--- config.mk ---
export PLATFORM = asap7
export DESIGN_NAME = wb_shadow_flat
export DESIGN_NICKNAME = d
export VERILOG_FILES = /design/src/rtl/wb_shadow_if.sv /design/src/rtl/wb_shadow.sv /design/src/flat_wrapper.sv
export SDC_FILE = /design/constraint.sdc
export NUM_CORES = 1
export LEC_CHECK = 0
export BUFFER_PORTS_ARGS = -buffer_cell BUFx2_ASAP7_75t_R
export CAP_MARGIN = 40
export CORE_AREA = 1 1 22.1 22.3
export CORNER = BC
export CTS_CLUSTER_SIZE = 30
export DETAILED_ROUTE_END_ITERATION = 16
export DIE_AREA = 0 0 23.1 23.3
export PLACE_DENSITY = 0.94
export REMOVE_ABC_BUFFERS = 1
export SYNTH_ARGS = -nofsm -noshare
export SYNTH_HDL_FRONTEND = slang
export SYNTH_SLANG_ARGS = --single-unit
--- constraint.sdc ---
# times in ps, capacitances in fF
create_clock -name clk -period 730 [get_ports clk]
set_input_delay 73 -clock clk [delete_from_list [all_inputs] [get_ports clk]]
set_output_delay 73 -clock clk [all_outputs]
set_load 1 [all_outputs]
--- src/rtl/wb_shadow_if.sv ---
// Bundles the writeback, stall and lookup signals shared by the shadow buffer and the forwarding logic.
// slave = shadow buffer side, master = pipeline/forwarding side.
interface wb_shadow_if #(
    parameter int XLEN = 64,
    parameter int AW   = 5
);
    logic            flush;
    logic            stall_e;
    logic            wstat;
    logic            wregwrite;
    logic [AW-1:0]   wdst;
    logic [XLEN-1:0] wd;
    logic [AW-1:0]   era1;
    logic [AW-1:0]   era2;
    logic            hit1;
    logic [XLEN-1:0] data1;
    logic            hit2;
    logic [XLEN-1:0] data2;
    logic            shas_value;
    logic [AW-1:0]   swa;
    logic [XLEN-1:0] sregwd;
    logic            full;
    logic            ovf;

    modport slave (
        input  flush, stall_e, wstat, wregwrite, wdst, wd, era1, era2,
        output hit1, data1, hit2, data2, shas_value, swa, sregwd, full, ovf
    );

    modport master (
        output flush, stall_e, wstat, wregwrite, wdst, wd, era1, era2,
        input  hit1, data1, hit2, data2, shas_value, swa, sregwd, full, ovf
    );
endinterface

--- src/rtl/wb_shadow.sv ---
// Shadow buffer for W-stage register writes that retire while E is stalled; serves them to forwarding.
// Latency: captured write visible on lookups next cycle (same cycle when WB_SHADOW_BYPASS_EN is defined).
// Backpressure: full asserts when all DEPTH slots hold distinct registers; writes beyond that are dropped and flagged in sticky ovf.
module wb_shadow #(
    parameter int DEPTH = 4,
    parameter int XLEN  = 64,
    parameter int AW    = 5
) (
    input  logic        clk,
    input  logic        reset,
    wb_shadow_if.slave  bus
);
    localparam int IW = (DEPTH > 1) ? $clog2(DEPTH) : 1;
    localparam int CW = $clog2(DEPTH + 1);

    localparam logic [0:0] IDLE    = 1'b0;
    localparam logic [0:0] CAPTURE = 1'b1;

    logic [0:0]      state_q, state_d;
    logic [CW-1:0]   count_q, count_d;
    logic [IW-1:0]   newest_q, newest_d;
    logic            ovf_q, ovf_d;
    logic [AW-1:0]   addr_q [DEPTH];
    logic [AW-1:0]   addr_d [DEPTH];
    logic [XLEN-1:0] data_q [DEPTH];
    logic [XLEN-1:0] data_d [DEPTH];

    logic [DEPTH-1:0] valid;
    logic             wvalid;
    logic             full_w;
    logic             wr_match;
    logic [IW-1:0]    match_idx;
    logic [IW-1:0]    alloc_idx;
    logic             byp_vld;

    assign wvalid    = bus.wstat & bus.wregwrite & (bus.wdst != '0);
    assign full_w    = (count_q == CW'(DEPTH));
    assign alloc_idx = IW'(count_q);

    // Slots fill in order from 0, so validity is simply "index below count".
    always_comb begin
        valid = '0;
        for (int i = 0; i < DEPTH; i++) begin
            valid[i] = (CW'(i) < count_q);
        end
    end

    always_comb begin
        wr_match  = 1'b0;
        match_idx = '0;
        for (int i = 0; i < DEPTH; i++) begin
            if (valid[i] && (addr_q[i] == bus.wdst)) begin
                wr_match  = 1'b1;
                match_idx = IW'(i);
            end
        end
    end

`ifdef WB_SHADOW_BYPASS_EN
    assign byp_vld = bus.stall_e & wvalid & ~bus.flush & (wr_match | ~full_w);
`else
    assign byp_vld = 1'b0;
`endif

    always_comb begin
        state_d  = state_q;
        count_d  = count_q;
        newest_d = newest_q;
        ovf_d    = ovf_q;
        addr_d   = addr_q;
        data_d   = data_q;
        if (bus.flush) begin
            state_d  = IDLE;
            count_d  = '0;
            newest_d = '0;
        end else if (state_q == CAPTURE && !bus.stall_e) begin
            state_d  = IDLE;
            count_d  = '0;
            newest_d = '0;
        end else if (bus.stall_e) begin
            state_d = CAPTURE;
            if (wvalid) begin
                if (wr_match) begin
                    data_d[match_idx] = bus.wd;
                    newest_d          = match_idx;
                end else if (!full_w) begin
                    addr_d[alloc_idx] = bus.wdst;
                    data_d[alloc_idx] = bus.wd;
                    count_d           = count_q + 1'b1;
                    newest_d          = alloc_idx;
                end else begin
                    ovf_d = 1'b1;
                end
            end
        end
    end

    always_ff @(posedge clk) begin
        if (!reset) begin
            state_q  <= IDLE;
            count_q  <= '0;
            newest_q <= '0;
            ovf_q    <= 1'b0;
            for (int i = 0; i < DEPTH; i++) begin
                addr_q[i] <= '0;
                data_q[i] <= '0;
            end
        end else begin
            state_q  <= state_d;
            count_q  <= count_d;
            newest_q <= newest_d;
            ovf_q    <= ovf_d;
            addr_q   <= addr_d;
            data_q   <= data_d;
        end
    end

    // A register is held in at most one slot, so OR-ing masked data yields the unique match.
    always_comb begin
        bus.hit1  = 1'b0;
        bus.data1 = '0;
        bus.hit2  = 1'b0;
        bus.data2 = '0;
        for (int i = 0; i < DEPTH; i++) begin
            if (valid[i] && (addr_q[i] == bus.era1) && (bus.era1 != '0)) begin
                bus.hit1  = 1'b1;
                bus.data1 = bus.data1 | data_q[i];
            end
            if (valid[i] && (addr_q[i] == bus.era2) && (bus.era2 != '0)) begin
                bus.hit2  = 1'b1;
                bus.data2 = bus.data2 | data_q[i];
            end
        end
        if (byp_vld && (bus.wdst == bus.era1)) begin
            bus.hit1  = 1'b1;
            bus.data1 = bus.wd;
        end
        if (byp_vld && (bus.wdst == bus.era2)) begin
            bus.hit2  = 1'b1;
            bus.data2 = bus.wd;
        end
    end

    always_comb begin
        bus.shas_value = (count_q != '0);
        bus.swa        = '0;
        bus.sregwd     = '0;
        if (count_q != '0) begin
            bus.swa    = addr_q[newest_q];
            bus.sregwd = data_q[newest_q];
        end
        if (byp_vld) begin
            bus.shas_value = 1'b1;
            bus.swa        = bus.wdst;
            bus.sregwd     = bus.wd;
        end
    end

    assign bus.full = full_w;
    assign bus.ovf  = ovf_q;

endmodule
--- src/flat_wrapper.sv ---
// flat-port wrapper written by rule: the top's interface ports become plain ports
module wb_shadow_flat 
#(
    parameter int DEPTH = 4,
    parameter int XLEN  = 64,
    parameter int AW    = 5
)
  (clk, reset, bus_flush, bus_stall_e, bus_wstat, bus_wregwrite, bus_wdst, bus_wd, bus_era1, bus_era2, bus_hit1, bus_data1, bus_hit2, bus_data2, bus_shas_value, bus_swa, bus_sregwd, bus_full, bus_ovf);
  wb_shadow_if #(.XLEN(XLEN), .AW(AW)) bus_i ();
  input  logic clk;
  input  logic reset;
  input wire logic [$bits(bus_i.flush)-1:0] bus_flush;
  input wire logic [$bits(bus_i.stall_e)-1:0] bus_stall_e;
  input wire logic [$bits(bus_i.wstat)-1:0] bus_wstat;
  input wire logic [$bits(bus_i.wregwrite)-1:0] bus_wregwrite;
  input wire logic [$bits(bus_i.wdst)-1:0] bus_wdst;
  input wire logic [$bits(bus_i.wd)-1:0] bus_wd;
  input wire logic [$bits(bus_i.era1)-1:0] bus_era1;
  input wire logic [$bits(bus_i.era2)-1:0] bus_era2;
  output wire logic [$bits(bus_i.hit1)-1:0] bus_hit1;
  output wire logic [$bits(bus_i.data1)-1:0] bus_data1;
  output wire logic [$bits(bus_i.hit2)-1:0] bus_hit2;
  output wire logic [$bits(bus_i.data2)-1:0] bus_data2;
  output wire logic [$bits(bus_i.shas_value)-1:0] bus_shas_value;
  output wire logic [$bits(bus_i.swa)-1:0] bus_swa;
  output wire logic [$bits(bus_i.sregwd)-1:0] bus_sregwd;
  output wire logic [$bits(bus_i.full)-1:0] bus_full;
  output wire logic [$bits(bus_i.ovf)-1:0] bus_ovf;
  assign bus_i.flush = bus_flush;
  assign bus_i.stall_e = bus_stall_e;
  assign bus_i.wstat = bus_wstat;
  assign bus_i.wregwrite = bus_wregwrite;
  assign bus_i.wdst = bus_wdst;
  assign bus_i.wd = bus_wd;
  assign bus_i.era1 = bus_era1;
  assign bus_i.era2 = bus_era2;
  assign bus_hit1 = bus_i.hit1;
  assign bus_data1 = bus_i.data1;
  assign bus_hit2 = bus_i.hit2;
  assign bus_data2 = bus_i.data2;
  assign bus_shas_value = bus_i.shas_value;
  assign bus_swa = bus_i.swa;
  assign bus_sregwd = bus_i.sregwd;
  assign bus_full = bus_i.full;
  assign bus_ovf = bus_i.ovf;
  wb_shadow #(.DEPTH(DEPTH), .XLEN(XLEN), .AW(AW)) u_core (.clk(clk), .reset(reset), .bus(bus_i));
endmodule
After elaboration in Yosys (flattened, before gate mapping)
Index checks and enable logic that the tools add are counted.
{"block": "totals", "register_bits": 283, "wordCells": 130}
{"block": "op_classes", "muxes": 44, "magnitude_cmp": 9, "n_reduce_logical": 34, "bitwise": 16, "addsub": 1, "eq_ne": 14}
{"cell": "64-bit two-way mux", "count": 13}
{"cell": "256-bit bitwise mux", "count": 2}
{"cell": "256-bit two-way mux", "count": 2}
{"cell": "64-bit bitwise OR", "count": 6}
{"cell": "64-bit demux with 2-bit select", "count": 2}
{"cell": "64-bit binary-select mux with 2-bit select", "count": 1}
{"cell": "5-bit == test", "count": 12}
{"cell": "1-bit logical AND", "count": 23}
{"cell": "20-bit bitwise mux", "count": 1}
{"cell": "5-bit two-way mux", "count": 4}
{"cell": "5-bit nonzero test", "count": 3}
{"cell": "1-bit two-way mux", "count": 13}
{"cell": "6-bit AND reduction", "count": 2}
{"cell": "5-bit binary-select mux with 2-bit select", "count": 1}
{"cell": "5-bit demux with 2-bit select", "count": 1}
{"cell": "3-bit >= comparator (second input constant)", "count": 3}
{"cell": "2-bit NOT with 3-bit output", "count": 3}
{"cell": "2-bit two-way mux", "count": 4}
{"cell": "1-bit by 3-bit < comparator with 1-bit output (first input constant)", "count": 2}
{"cell": "2-bit by 3-bit < comparator with 1-bit output (first input constant)", "count": 2}
{"cell": "3-bit by 1-bit < comparator with 1-bit output (second input constant)", "count": 2}
{"cell": "1-bit NOT", "count": 5}
{"cell": "5-bit AND reduction", "count": 1}
{"cell": "4-bit AND reduction", "count": 1}
{"cell": "other kinds (8)", "count": 9}

Longest topological paths before layout
Gate-level depths: netlist of run 1.
{"block": "depth", "ltp_word": 12, "mapped_depth": 9}

Least setup slack after synthesis of run 1
No wires, ideal clock.
{"block": "synth_path", "path_kind": "input to output", "startpoint": "input port bus_era2[4]", "endpoint": "output port bus_data2[35]", "setup_slack_ps": 416.5, "required_time_ps": 657.0, "path_buffers": 2, "cell_stages": 7, "arrival_ps": 240.5, "cell_sequence": "BUFx2 OR5x1 AND3x1 AND2x2 BUFx2 AO32x1 AO221x1"}
{"block": "synth_via", "elab_chain_len": 10}
{"element": "start: declaration", "line_no": "flat_wrapper.sv:19", "text": "input wire logic [$bits(bus_i.era2)-1:0] bus_era2;"}
{"element": "5-bit == test", "line_no": "wb_shadow.sv:129", "text": "if (valid[i] && (addr_q[i] == bus.era2) && (bus.era2 != '0)) begin"}
{"element": "1-bit logical AND (2 in series)", "line_no": "wb_shadow.sv:129"}
{"element": "64-bit two-way mux", "line_no": "wb_shadow.sv:129"}
{"element": "64-bit bitwise OR", "line_no": "wb_shadow.sv:131", "text": "bus.data2 = bus.data2 | data_q[i];"}
{"element": "64-bit two-way mux", "line_no": "wb_shadow.sv:129"}
{"element": "64-bit bitwise OR", "line_no": "wb_shadow.sv:131"}
{"element": "64-bit two-way mux", "line_no": "wb_shadow.sv:129"}
{"element": "64-bit bitwise OR", "line_no": "wb_shadow.sv:131"}
{"element": "64-bit two-way mux (*)", "line_no": "wb_shadow.sv:129"}
{"element": "end: declaration", "line_no": "flat_wrapper.sv:23", "text": "output wire logic [$bits(bus_i.data2)-1:0] bus_data2;"}
Every way passes the cells marked *; elsewhere a longest branch is shown, timed or not.

Worst setup path after layout of run 1
{"block": "layout_path", "startpoint": "register u_core.count_q[1]", "endpoint": "output port bus_data2[39]"}
{"block": "layout_via", "elab_chain_len": 10}
{"element": "start: declaration", "line_no": "wb_shadow.sv:20", "text": "logic [CW-1:0] count_q, count_d;"}
{"element": "start signal: assignment", "line_no": "wb_shadow.sv:110", "text": "count_q <= count_d;"}
{"element": "1-bit by 3-bit < comparator with 1-bit output", "line_no": "wb_shadow.sv:44", "text": "valid[i] = (CW'(i) < count_q);"}
{"element": "1-bit logical AND (2 in series)", "line_no": "wb_shadow.sv:129"}
{"element": "64-bit two-way mux", "line_no": "wb_shadow.sv:129"}
{"element": "64-bit bitwise OR", "line_no": "wb_shadow.sv:131"}
{"element": "64-bit two-way mux", "line_no": "wb_shadow.sv:129"}
{"element": "64-bit bitwise OR", "line_no": "wb_shadow.sv:131"}
{"element": "64-bit two-way mux", "line_no": "wb_shadow.sv:129"}
{"element": "64-bit bitwise OR", "line_no": "wb_shadow.sv:131"}
{"element": "64-bit two-way mux (*)", "line_no": "wb_shadow.sv:129"}
Marks and branches as above.

==> reports/metrics.cfg, run 1 <==
[placement]
place_hpwl_microns=4990
dp_worst_setup_slack_ps=242
io_buffers=286
gp_congestion=0.575
placed_cells=2549

[die]
die_h_microns=23.3
num_io_pins=287
core-area_sq_um=444
die_w_microns=23.1
rows=78
start_util=0.632
dieArea_sq_um=538

[synthesis]
syn_inst=2338
yosysTopAreaCellShare=0.295
ys_types=42
ys.flop_type=DFFHQNx1
syn_area_per_cell_sq_um=0.120
ys_warn_count=1
ys_seq_elements=283
yosysSeqAreaShare=0.295
synthArstFlopShare=0
synth_area_leader_cell=DFFHQNx1
syn_area_sq_um=280
synthTopCellsByArea=DFFHQNx1 29%, OA211x2 12%, NAND2x1 8.7%

[drt]
wl_per_cell_microns=3.20
drt_wl_total_microns=8350
drtPass1Iterations=8
drtAntennaViolNets=0
drc_errors=0
num_vias=25672
drt_iter0_drc=1071
routed_via_density=9.83

[critical_path]
path_cells=OAI21x1 > AND4x1 > AND2x2 > AO32x1 > AO221x1 > BUFx2
reg2reg_to=u_core.data_q[234]
r2r_slack_ps=332
crit_type=register to output pin
slowest_stage=AND4x1
start_kind=register
worstReg2RegStart=u_core.addr_q[5]
cp-end-kind=output pin
cp-endpoint=bus_data2[39]
cp_max_fo=40
required_ps=657
r2r_cells=7
slowest_delay_ps=91
startpoint=u_core.count_q[1]
cp.arrival_ps=421

[power_and_ir_drop]
pwr_density_cell_mw_per_mm2=4030
p_leak_nw=222
peakVddDrop_mv=1.72

[clock_network]
cts-root-buf=BUFx4
clk_latency_ps=73
path_clk_slew_ps=12
postCtsSetupRepairBufs=0
cts.sinks=283
cts_tree=done
cts.htree.levels=2
hold_buffers=0
post_cts_resized=0
cts-buffers-inserted=35
cts_buffer_depth=3

[finish]
utilization=0.682
diodes=0
stdcell_count=2612
area_growth_pct=8.00
num-nets-final=2522
drive_above_1_share=0.391

[timing]
drv_slew=0
timing.final.ws_setup_ps=236
worst_slew_pin_slew_ps=198
finalSetupViolCount=0
max_freq_mhz=2020
setup_tns_ps=0
hold_ws_ps=13.7
slew_headroom=0.382
skew_ps=4.55
finalHoldViolCount=0
fin_crit_sh=0.677
period_needed_ps=494
rsz0062_at_grt=no

[global_routing]
grt_max_degree=116
grt_pass1_vias=22655
grt_use_total=0.178
grt_pass1_wl_microns=12300
grt.overflow.total=0

[min_path]
holdCritStartpoint=bus_stall_e
min_path_type=primary input to register

[run]
max_cap_viol_count=0

[run_status]
status=finished, final reports clean

## worst min path at each step
stage / to / slack, ps / depth (start not counted)
3_5_place_dp: u_core.data_q[101] / 55 / 3
3_3_place_gp: u_core.data_q[79] / 54 / 3
5_1_grt: u_core.state_q / 11 / 2
4_1_cts: u_core.state_q / 11 / 2
2_1_floorplan: u_core.data_q[102] / 52 / 3
6_report: u_core.state_q / 14 / 2
## per-stage QoR
step           instance area, sq um  power [mW]
2_1_floorplan                   259       0.704
3_3_place_gp                    287       0.732
3_5_place_dp                    293       0.740
4_1_cts                         301        1.21
5_1_grt                         302        1.24
6_report                        302        1.22
## cell type report
class                   instances  area, sq um
flip-flops and latches        283         82.6
well taps                     156         4.55
clock inverters                 1       0.0729
repair buffers                332         30.7
fillers                      2165          141
clock buffers                  55         8.08
multi-input cells            1501          164
inverters                     284         12.4
## kinds of logic (layout without fill, tap and decap cells)
logic type | Yosys count | in the layout | share of synthesized area
AO/OA/AOI/OAI | 889 | 889 | 0.364
XOR/XNOR | 58 | 58 | 0.0334
buffers and inverters | 554 | 672 | 0.121
flip-flops | 283 | 283 | 0.295
AND/OR/NAND/NOR | 554 | 554 | 0.188
## Yosys cell counts (all sizes together) (4+ instances only)
| cell type | count |
|---|---|
| OA211 | 289 |
| INV | 284 |
| DFFHQN | 283 |
| NAND2 | 279 |
| BUF | 270 |
| AO21 | 197 |
| AO221 | 130 |
| AO32 | 128 |
| AND2 | 77 |
| OA21 | 71 |
| OR4 | 69 |
| AND5 | 66 |
| OAI21 | 66 |
| XOR2 | 50 |
| OR3 | 21 |
| AND4 | 16 |
| AND3 | 9 |
| NOR2 | 8 |
| XNOR2 | 8 |
| OR5 | 4 |
## per-layer routing
metal	vias up	GRT usage	wire, microns	share of wire
M7	-	0	0	0
M2	13239	0.382	2290	0.27
M3	3157	0.375	4050	0.49
M1	8783	-	-	-
M5	16	0.0523	392	0.047
M4	477	0.0579	1600	0.19
M6	0	0	10	0.0012
## cells in the final DEF (no fill, tap or decap), types with 2 or more instances in the layout
| cell type | count |
|---|---|
| NAND3x2 | 2 |
| BUFx12 | 3 |
| AO21x2 | 61 |
| AND4x1 | 13 |
| OAI21x1 | 66 |
| AO21x1 | 136 |
| BUFx12f | 2 |
| AOI22x1 | 3 |
| BUFx4f | 4 |
| AND5x1 | 66 |
| AO32x1 | 127 |
| XNOR2x2 | 4 |
| DFFHQNx1 | 282 |
| BUFx4 | 5 |
| NAND2x1 | 275 |
| BUFx3 | 15 |
| AND2x2 | 76 |
| NAND2x2 | 4 |
| OR3x1 | 21 |
| AND4x2 | 3 |
| AO221x1 | 130 |
| OA211x2 | 289 |
| OA21x2 | 71 |
| INVx1 | 283 |
| BUFx2 | 296 |
| BUFx6f | 9 |
| AND3x1 | 7 |
| BUFx16f | 21 |
| XNOR2x1 | 4 |
| XOR2x2 | 50 |
| NOR2x1 | 7 |
| AND3x2 | 2 |
| OR5x1 | 3 |
| OR4x1 | 69 |
| BUFx8 | 32 |
## worst max-delay path, delay by kind of cell (launching register included)
kind	cells	cell delay, ps
buffers and inverters	1	16
AO/OA/AOI/OAI	3	77
AND/OR/NAND/NOR	2	170
flip-flops	1	71
## report_power, final
part / internal, mW / switching [mW]
Sequential: 0.594 / 0.00513
Clock: 0.273 / 0.218
Combinational: 0.0550 / 0.0720
## sequential cells by signal (all words and copies together) (netlist names)
signal	count
u_core.newest_q	2
u_core.addr_q	20
u_core.count_q	3
u_core.data_q	256
u_core.state_q	1
u_core.bus.ovf	1
No activity file was read; power rests on OpenSTA's default activity.
==> run 2, diff against run 1 <==
--- a/config.mk
+++ b/config.mk
@@ -7,12 +7,12 @@
 export LEC_CHECK = 0
 export BUFFER_PORTS_ARGS = -buffer_cell BUFx2_ASAP7_75t_R
 export CAP_MARGIN = 40
-export CORE_AREA = 1 1 22.1 22.3
+export CORE_AREA = 1 1 23.9 24.1
 export CORNER = BC
 export CTS_CLUSTER_SIZE = 30
 export DETAILED_ROUTE_END_ITERATION = 16
-export DIE_AREA = 0 0 23.1 23.3
-export PLACE_DENSITY = 0.94
+export DIE_AREA = 0 0 24.9 25.1
+export PLACE_DENSITY = 0.85
 export REMOVE_ABC_BUFFERS = 1
 export SYNTH_ARGS = -nofsm -noshare
 export SYNTH_HDL_FRONTEND = slang
==> constraint.sdc (replaced) <==
# times in ps, capacitances in fF
create_clock -name clk -period 440 [get_ports clk]
set_input_delay 44 -clock clk [delete_from_list [all_inputs] [get_ports clk]]
set_output_delay 44 -clock clk [all_outputs]
set_load 1 [all_outputs]
==> run 2 against run 1 <==
Effect of this change: the run now ends with slew limit, setup timing unresolved; cell count grew 1.1%; via count grew 0.82%; final area shrank 0.14%; flip-flop and latch count is the same; critical path depth grew 2; clock power grew 71%; register-to-register slack lost 240 ps; clock-buffer cell count shrank 30; wire length grew 3.9%; critical path type unchanged; largest power group unchanged.
==> reports/metrics.cfg, run 2 (synthesized netlist as in run 1, its figures left out) <==
[clock_network]
cts-root-buf=BUFx8
cts_buffer_depth=3
path_clk_slew_ps=15
cts.htree.levels=1
cts-buffers-inserted=17
cts_tree=done
cts.sinks=283
clk_latency_ps=67

[power_and_ir_drop]
pwr_density_cell_mw_per_mm2=6770
pwr-share-seq=0.485
power.share.switching=0.245
power.share.clock=0.411
power_switching_mw=0.502
power_mw=2.04
p_int_mw=1.54
p_leak_nw=218
power_frac_comb=0.104
peakVddDrop_mv=4.70

[critical_path]
path_cells=NAND2x1 > OA21x2 > AND4x1 > AND3x1 > BUFx6f > AO22x1 > AO221x1 > BUFx2
crit_type=register to output pin
cp.arrival_ps=411
cp_num_buf_inv=2
required_ps=396
cpLargestDelayFamily=compound AO/OA/AOI/OAI gates
slowest_stage=DFFHQNx1
start_kind=register
slowest_delay_ps=70
cp-end-kind=output pin
cp_max_fo=65

[die]
dieArea_sq_um=625
num_io_pins=287
core-area_sq_um=524
die_w_microns=24.9
start_util=0.534
die_h_microns=25.1
rows=85

[global_routing]
grt_max_degree=102
grt.overflow.total=0
grt_pass1_wl_microns=12600
grt_use_total=0.158
grt_pass1_vias=22433

[timing]
setup_tns_ps=-16.5
finalSetupViolCount=2
rsz0062_at_grt=no
skew_ps=6.27
max_freq_mhz=2200
period_needed_ps=455
timing.final.ws_setup_ps=-14.6
slew_headroom=-0.131
worst_slew_pin_slew_ps=362
finalHoldViolCount=0
drv_slew=43
fin_crit_sh=1.03

[drt]
wl_per_cell_microns=3.28
drt_iter0_drc=855
drtAntennaViolNets=0
routed_via_density=9.80
drc_errors=0
route.m4.wl_microns=1570
drt_wl_total_microns=8680
drtPass1Iterations=4
wl_m2_microns=2580
num_vias=25882
wl_m3_microns=4170

[finish]
diodes=0
reg_top3=u_core.data_q: 256 flops, u_core.addr_q: 20 flops, u_core.count_q: 3 flops
largest_register_ffs=256
drive_above_1_share=0.396
final_cell_mix=321 x BUFx2, 289 x OA211x2, 283 x INVx1, 281 x DFFHQNx1, 275 x NAND2x1
regMostFlops=u_core.data_q
area_growth_pct=7.84
final_cell_area_sq_um=302
layout_commonest_cell=BUFx2
num-nets-final=2547

[min_path]
min_path_type=primary input to register

[run]
max_cap_viol_count=0

[placement]
dpl_cell_area_sq_um=292
io_buffers=286
place_hpwl_microns=5210
gp_congestion=0.583
dp_worst_setup_slack_ps=100

[run_status]
status=finished, violations left
violations=slew limit, setup timing

## run 2: layout make-up
cell class                      instances  area [sq um]
Clock buffer                           25          7.17
Clock inverter                          4         0.350
Fill cell                            2607           222
Inverter                              284          12.4
Multi-Input combinational cell       1501           164
Sequential cell                       283          82.6
Tap cell                              170          4.96
Timing Repair Buffer                  375          30.4
## run 2: per-layer routing
metal  part of all wire  vias to the layer above  GRT usage
M1                    -                     8822          -
M3                 0.48                     3035      0.321
M6              0.00046                        0          0
M7                    0                        -          0
M2                 0.30                    13616      0.353
M5                0.039                        8     0.0403
M4                 0.18                      401     0.0537
## run 2: timing repair
| action | in CTS | in global routing |
|---|---|---|
| setup endpoints to repair | 0 | 1 |
| hold buffers | 30 | 4 |
| endpoints found under the hold margin | 52 | 6 |
| setup buffers | 0 | 0 |
| gates resized for setup | 0 | 1 |
## run 2: worst paths after layout
check                    startpoint                 end  slack (ps)  depth (start not counted)
setup / recovery  u_core.count_q[1]       bus_data2[62]         -15                          8
hold reg to reg   u_core.data_q[80]   u_core.data_q[80]          56                          3
setup reg to reg  u_core.count_q[1]  u_core.data_q[143]          91                          7
hold / removal           bus_wd[40]  u_core.data_q[232]           1                          2
## run 2: through the flow
stage	instances	hold WS (ps)	utilization
after floorplan	2068	43.5	-
after global placement	2573	54.4	0.553
after detailed placement	2578	54.9	0.556
after CTS	2637	0.0426	0.575
after global routing	2642	0.0525	0.576
final	2642	1.13	0.576
## run 2: power by group through the flow
stage | logic [mW] | clock network, mW | registers, mW
2_1_floorplan | 0.138 | 0 | 1.03
3_3_place_gp | 0.195 | 0 | 1.02
3_5_place_dp | 0.199 | 0 | 1.02
4_1_cts | 0.206 | 0.834 | 0.993
5_1_grt | 0.217 | 0.859 | 0.991
6_report | 0.213 | 0.841 | 0.991
==> run 3, diff against run 2 <==
==> constraint.sdc (replaced) <==
# times in ps, capacitances in fF
create_clock -name clk -period 440 [get_ports clk]
set_input_delay 44 -clock clk [delete_from_list [all_inputs] [get_ports clk]]
set_output_delay 44 -clock clk [all_outputs]
set_load 0.5 [all_outputs]
==> run 3 against run 2 <==
Effect of this change: critical path depth fell by 1; clock power down 14%; maximum frequency is 8.9% higher; first-iteration DRC count rose by 24%; setup slack gained 37 ps; utilization shrank 0.11 points; clock skew is 1.6 ps higher; global-route usage grew 0.16 points; final area is 0.20% lower; the flow finishes with violations (hold timing); combinational power is essentially flat; non-clock buffer count grew 7.
==> reports/metrics.cfg, run 3 (synthesized netlist as in run 1, its figures left out) <==
[run_status]
status=finished, violations left
violations=hold timing

[clock_network]
path_clk_slew_ps=19
cts.htree.levels=1
cts_buffer_depth=3
cts-buffers-inserted=16
cts.sinks=283
cts_tree=done
postCtsSetupRepairBufs=0
clk_latency_ps=68
cts-root-buf=BUFx8

[timing]
drv_slew=0
rsz0062_at_grt=no
hold_ws_ps=-0.278
worst_slew_pin_slew_ps=180
fin_crit_sh=0.949
period_needed_ps=417
max_freq_mhz=2400
slew_headroom=0.439
finalHoldViolCount=1
finalSetupViolCount=0
skew_ps=7.83

[finish]
multiInputGateArea_sq_um=164
fillers=2625
drive_above_1_share=0.397
final_cell_area_sq_um=301
regMostFlops=u_core.data_q
reg_top3=u_core.data_q: 256 flops, u_core.addr_q: 20 flops, u_core.count_q: 3 flops
regArea_sq_um=82.6
final_cell_mix=323 x BUFx2, 289 x OA211x2, 283 x INVx1, 282 x DFFHQNx1, 275 x NAND2x1
num-nets-final=2553
largest_register_ffs=256
layout_commonest_cell=BUFx2
diodes=0
area_growth_pct=7.63

[min_path]
whs_path_depth=2
min_path_type=primary input to register

[drt]
drtPass1Iterations=4
wl_m3_microns=4260
routed_via_density=9.66
wl_m2_microns=2490
wl_per_cell_microns=3.27
drt_wl_total_microns=8670
drtAntennaViolNets=0
drc_errors=0
drt_iter0_drc=1063
route.m4.wl_microns=1590
num_vias=25572

[die]
die_w_microns=24.9
die_h_microns=25.1
num_io_pins=287
core-area_sq_um=524
start_util=0.534
dieArea_sq_um=625
rows=85

[critical_path]
crit_type=register to output pin
worstReg2RegStart=u_core.count_q[2]
startpoint=u_core.count_q[1]
reg2reg_to=u_core.data_q[61]
cp_max_fo=40
required_ps=396
cp.arrival_ps=373
cp-endpoint=bus_data2[46]
slowest_stage=DFFHQNx1
path_cells=OAI21x1 > AND4x1 > BUFx3 > AND2x2 > AO32x1 > AO221x1 > BUFx2
slowest_delay_ps=71
start_kind=register
r2r_slack_ps=70
cp-end-kind=output pin
r2r_cells=7

[global_routing]
grt_pass1_vias=22508
grt_max_degree=102
grt_pass1_wl_microns=12700
grt_use_total=0.159
grt.overflow.total=0

[run]
max_cap_viol_count=0

[placement]
place_hpwl_microns=5220
io_buffers=286
dpl_cell_area_sq_um=292
gp_congestion=0.581

[power_and_ir_drop]
peakVddDrop_mv=3.35
power_mw=1.93
p_leak_nw=218
pwr_density_cell_mw_per_mm2=6400

[run 3: cell count changes in the layout (fill, tap and decap cells not counted), sizes merged]
cell / before / now
INV: 288 / 291
BUF: 400 / 403
[run 3: worst min path at each step]
stage | from | to | slack (ps)
2_1_floorplan | bus_stall_e | u_core.state_q | 43
3_3_place_gp | u_core.data_q[104] | u_core.data_q[104] | 55
3_5_place_dp | u_core.data_q[70] | u_core.data_q[70] | 55
4_1_cts | bus_wd[57] | u_core.data_q[185] | 0.02
5_1_grt | bus_wd[31] | u_core.data_q[223] | 0.03
6_report | bus_wd[53] | u_core.data_q[245] | -0.3
[run 3: cell type report]
| class | instances | area share |
|---|---|---|
| Sequential cell | 283 | 0.274 |
| Tap cell | 170 | 0.0164 |
| Clock inverter | 7 | 0.00193 |
| Multi-Input combinational cell | 1501 | 0.544 |
| Timing Repair Buffer | 382 | 0.104 |
| Clock buffer | 21 | 0.0184 |
| Inverter | 284 | 0.0413 |
[run 3: worst max-delay path: cells and delay by family, from the launching register on]
kind	cells	cell delay, ps
and+or+nand+nor	2	96
AOI/OAI and AO/OA	3	78
buffers and inverters	2	43
DFF	1	71
[run 3: through the flow]
| step | utilization | hold WS (ps) | setup TNS [ps] | setup slack (ps) | cells |
|---|---|---|---|---|---|
| floorplan | - | 43.5 | -61391 | -360 | 2068 |
| global placement | 0.554 | 54.6 | 0 | 86.7 | 2575 |
| detailed placement | 0.558 | 55.1 | 0 | 81.1 | 2582 |
| CTS | 0.573 | 0.0198 | 0 | 27.2 | 2638 |
| global route | 0.575 | 0.0252 | 0 | 12.3 | 2648 |
| finish | 0.575 | -0.278 | 0 | 22.6 | 2648 |
[run 3: metal layers]
| metal | share of wire | GRT usage |
|---|---|---|
| M5 | 0.038 | 0.0349 |
| M7 | 0 | 0 |
| M6 | 0 | 0 |
| M4 | 0.18 | 0.0466 |
| M2 | 0.29 | 0.356 |
| M3 | 0.49 | 0.334 |
[run 3: repair_timing]
| item | in CTS | in global routing |
|---|---|---|
| gates resized for setup | 0 | 0 |
| endpoints found under the hold margin | 49 | 13 |
| hold buffers | 28 | 9 |
[run 3: report_power, final]
part	internal [mW]	leakage (nW)	switching, mW
combinational	0.0907	166	0.121
sequential	0.981	46.7	0.00839
clock	0.360	5.89	0.367
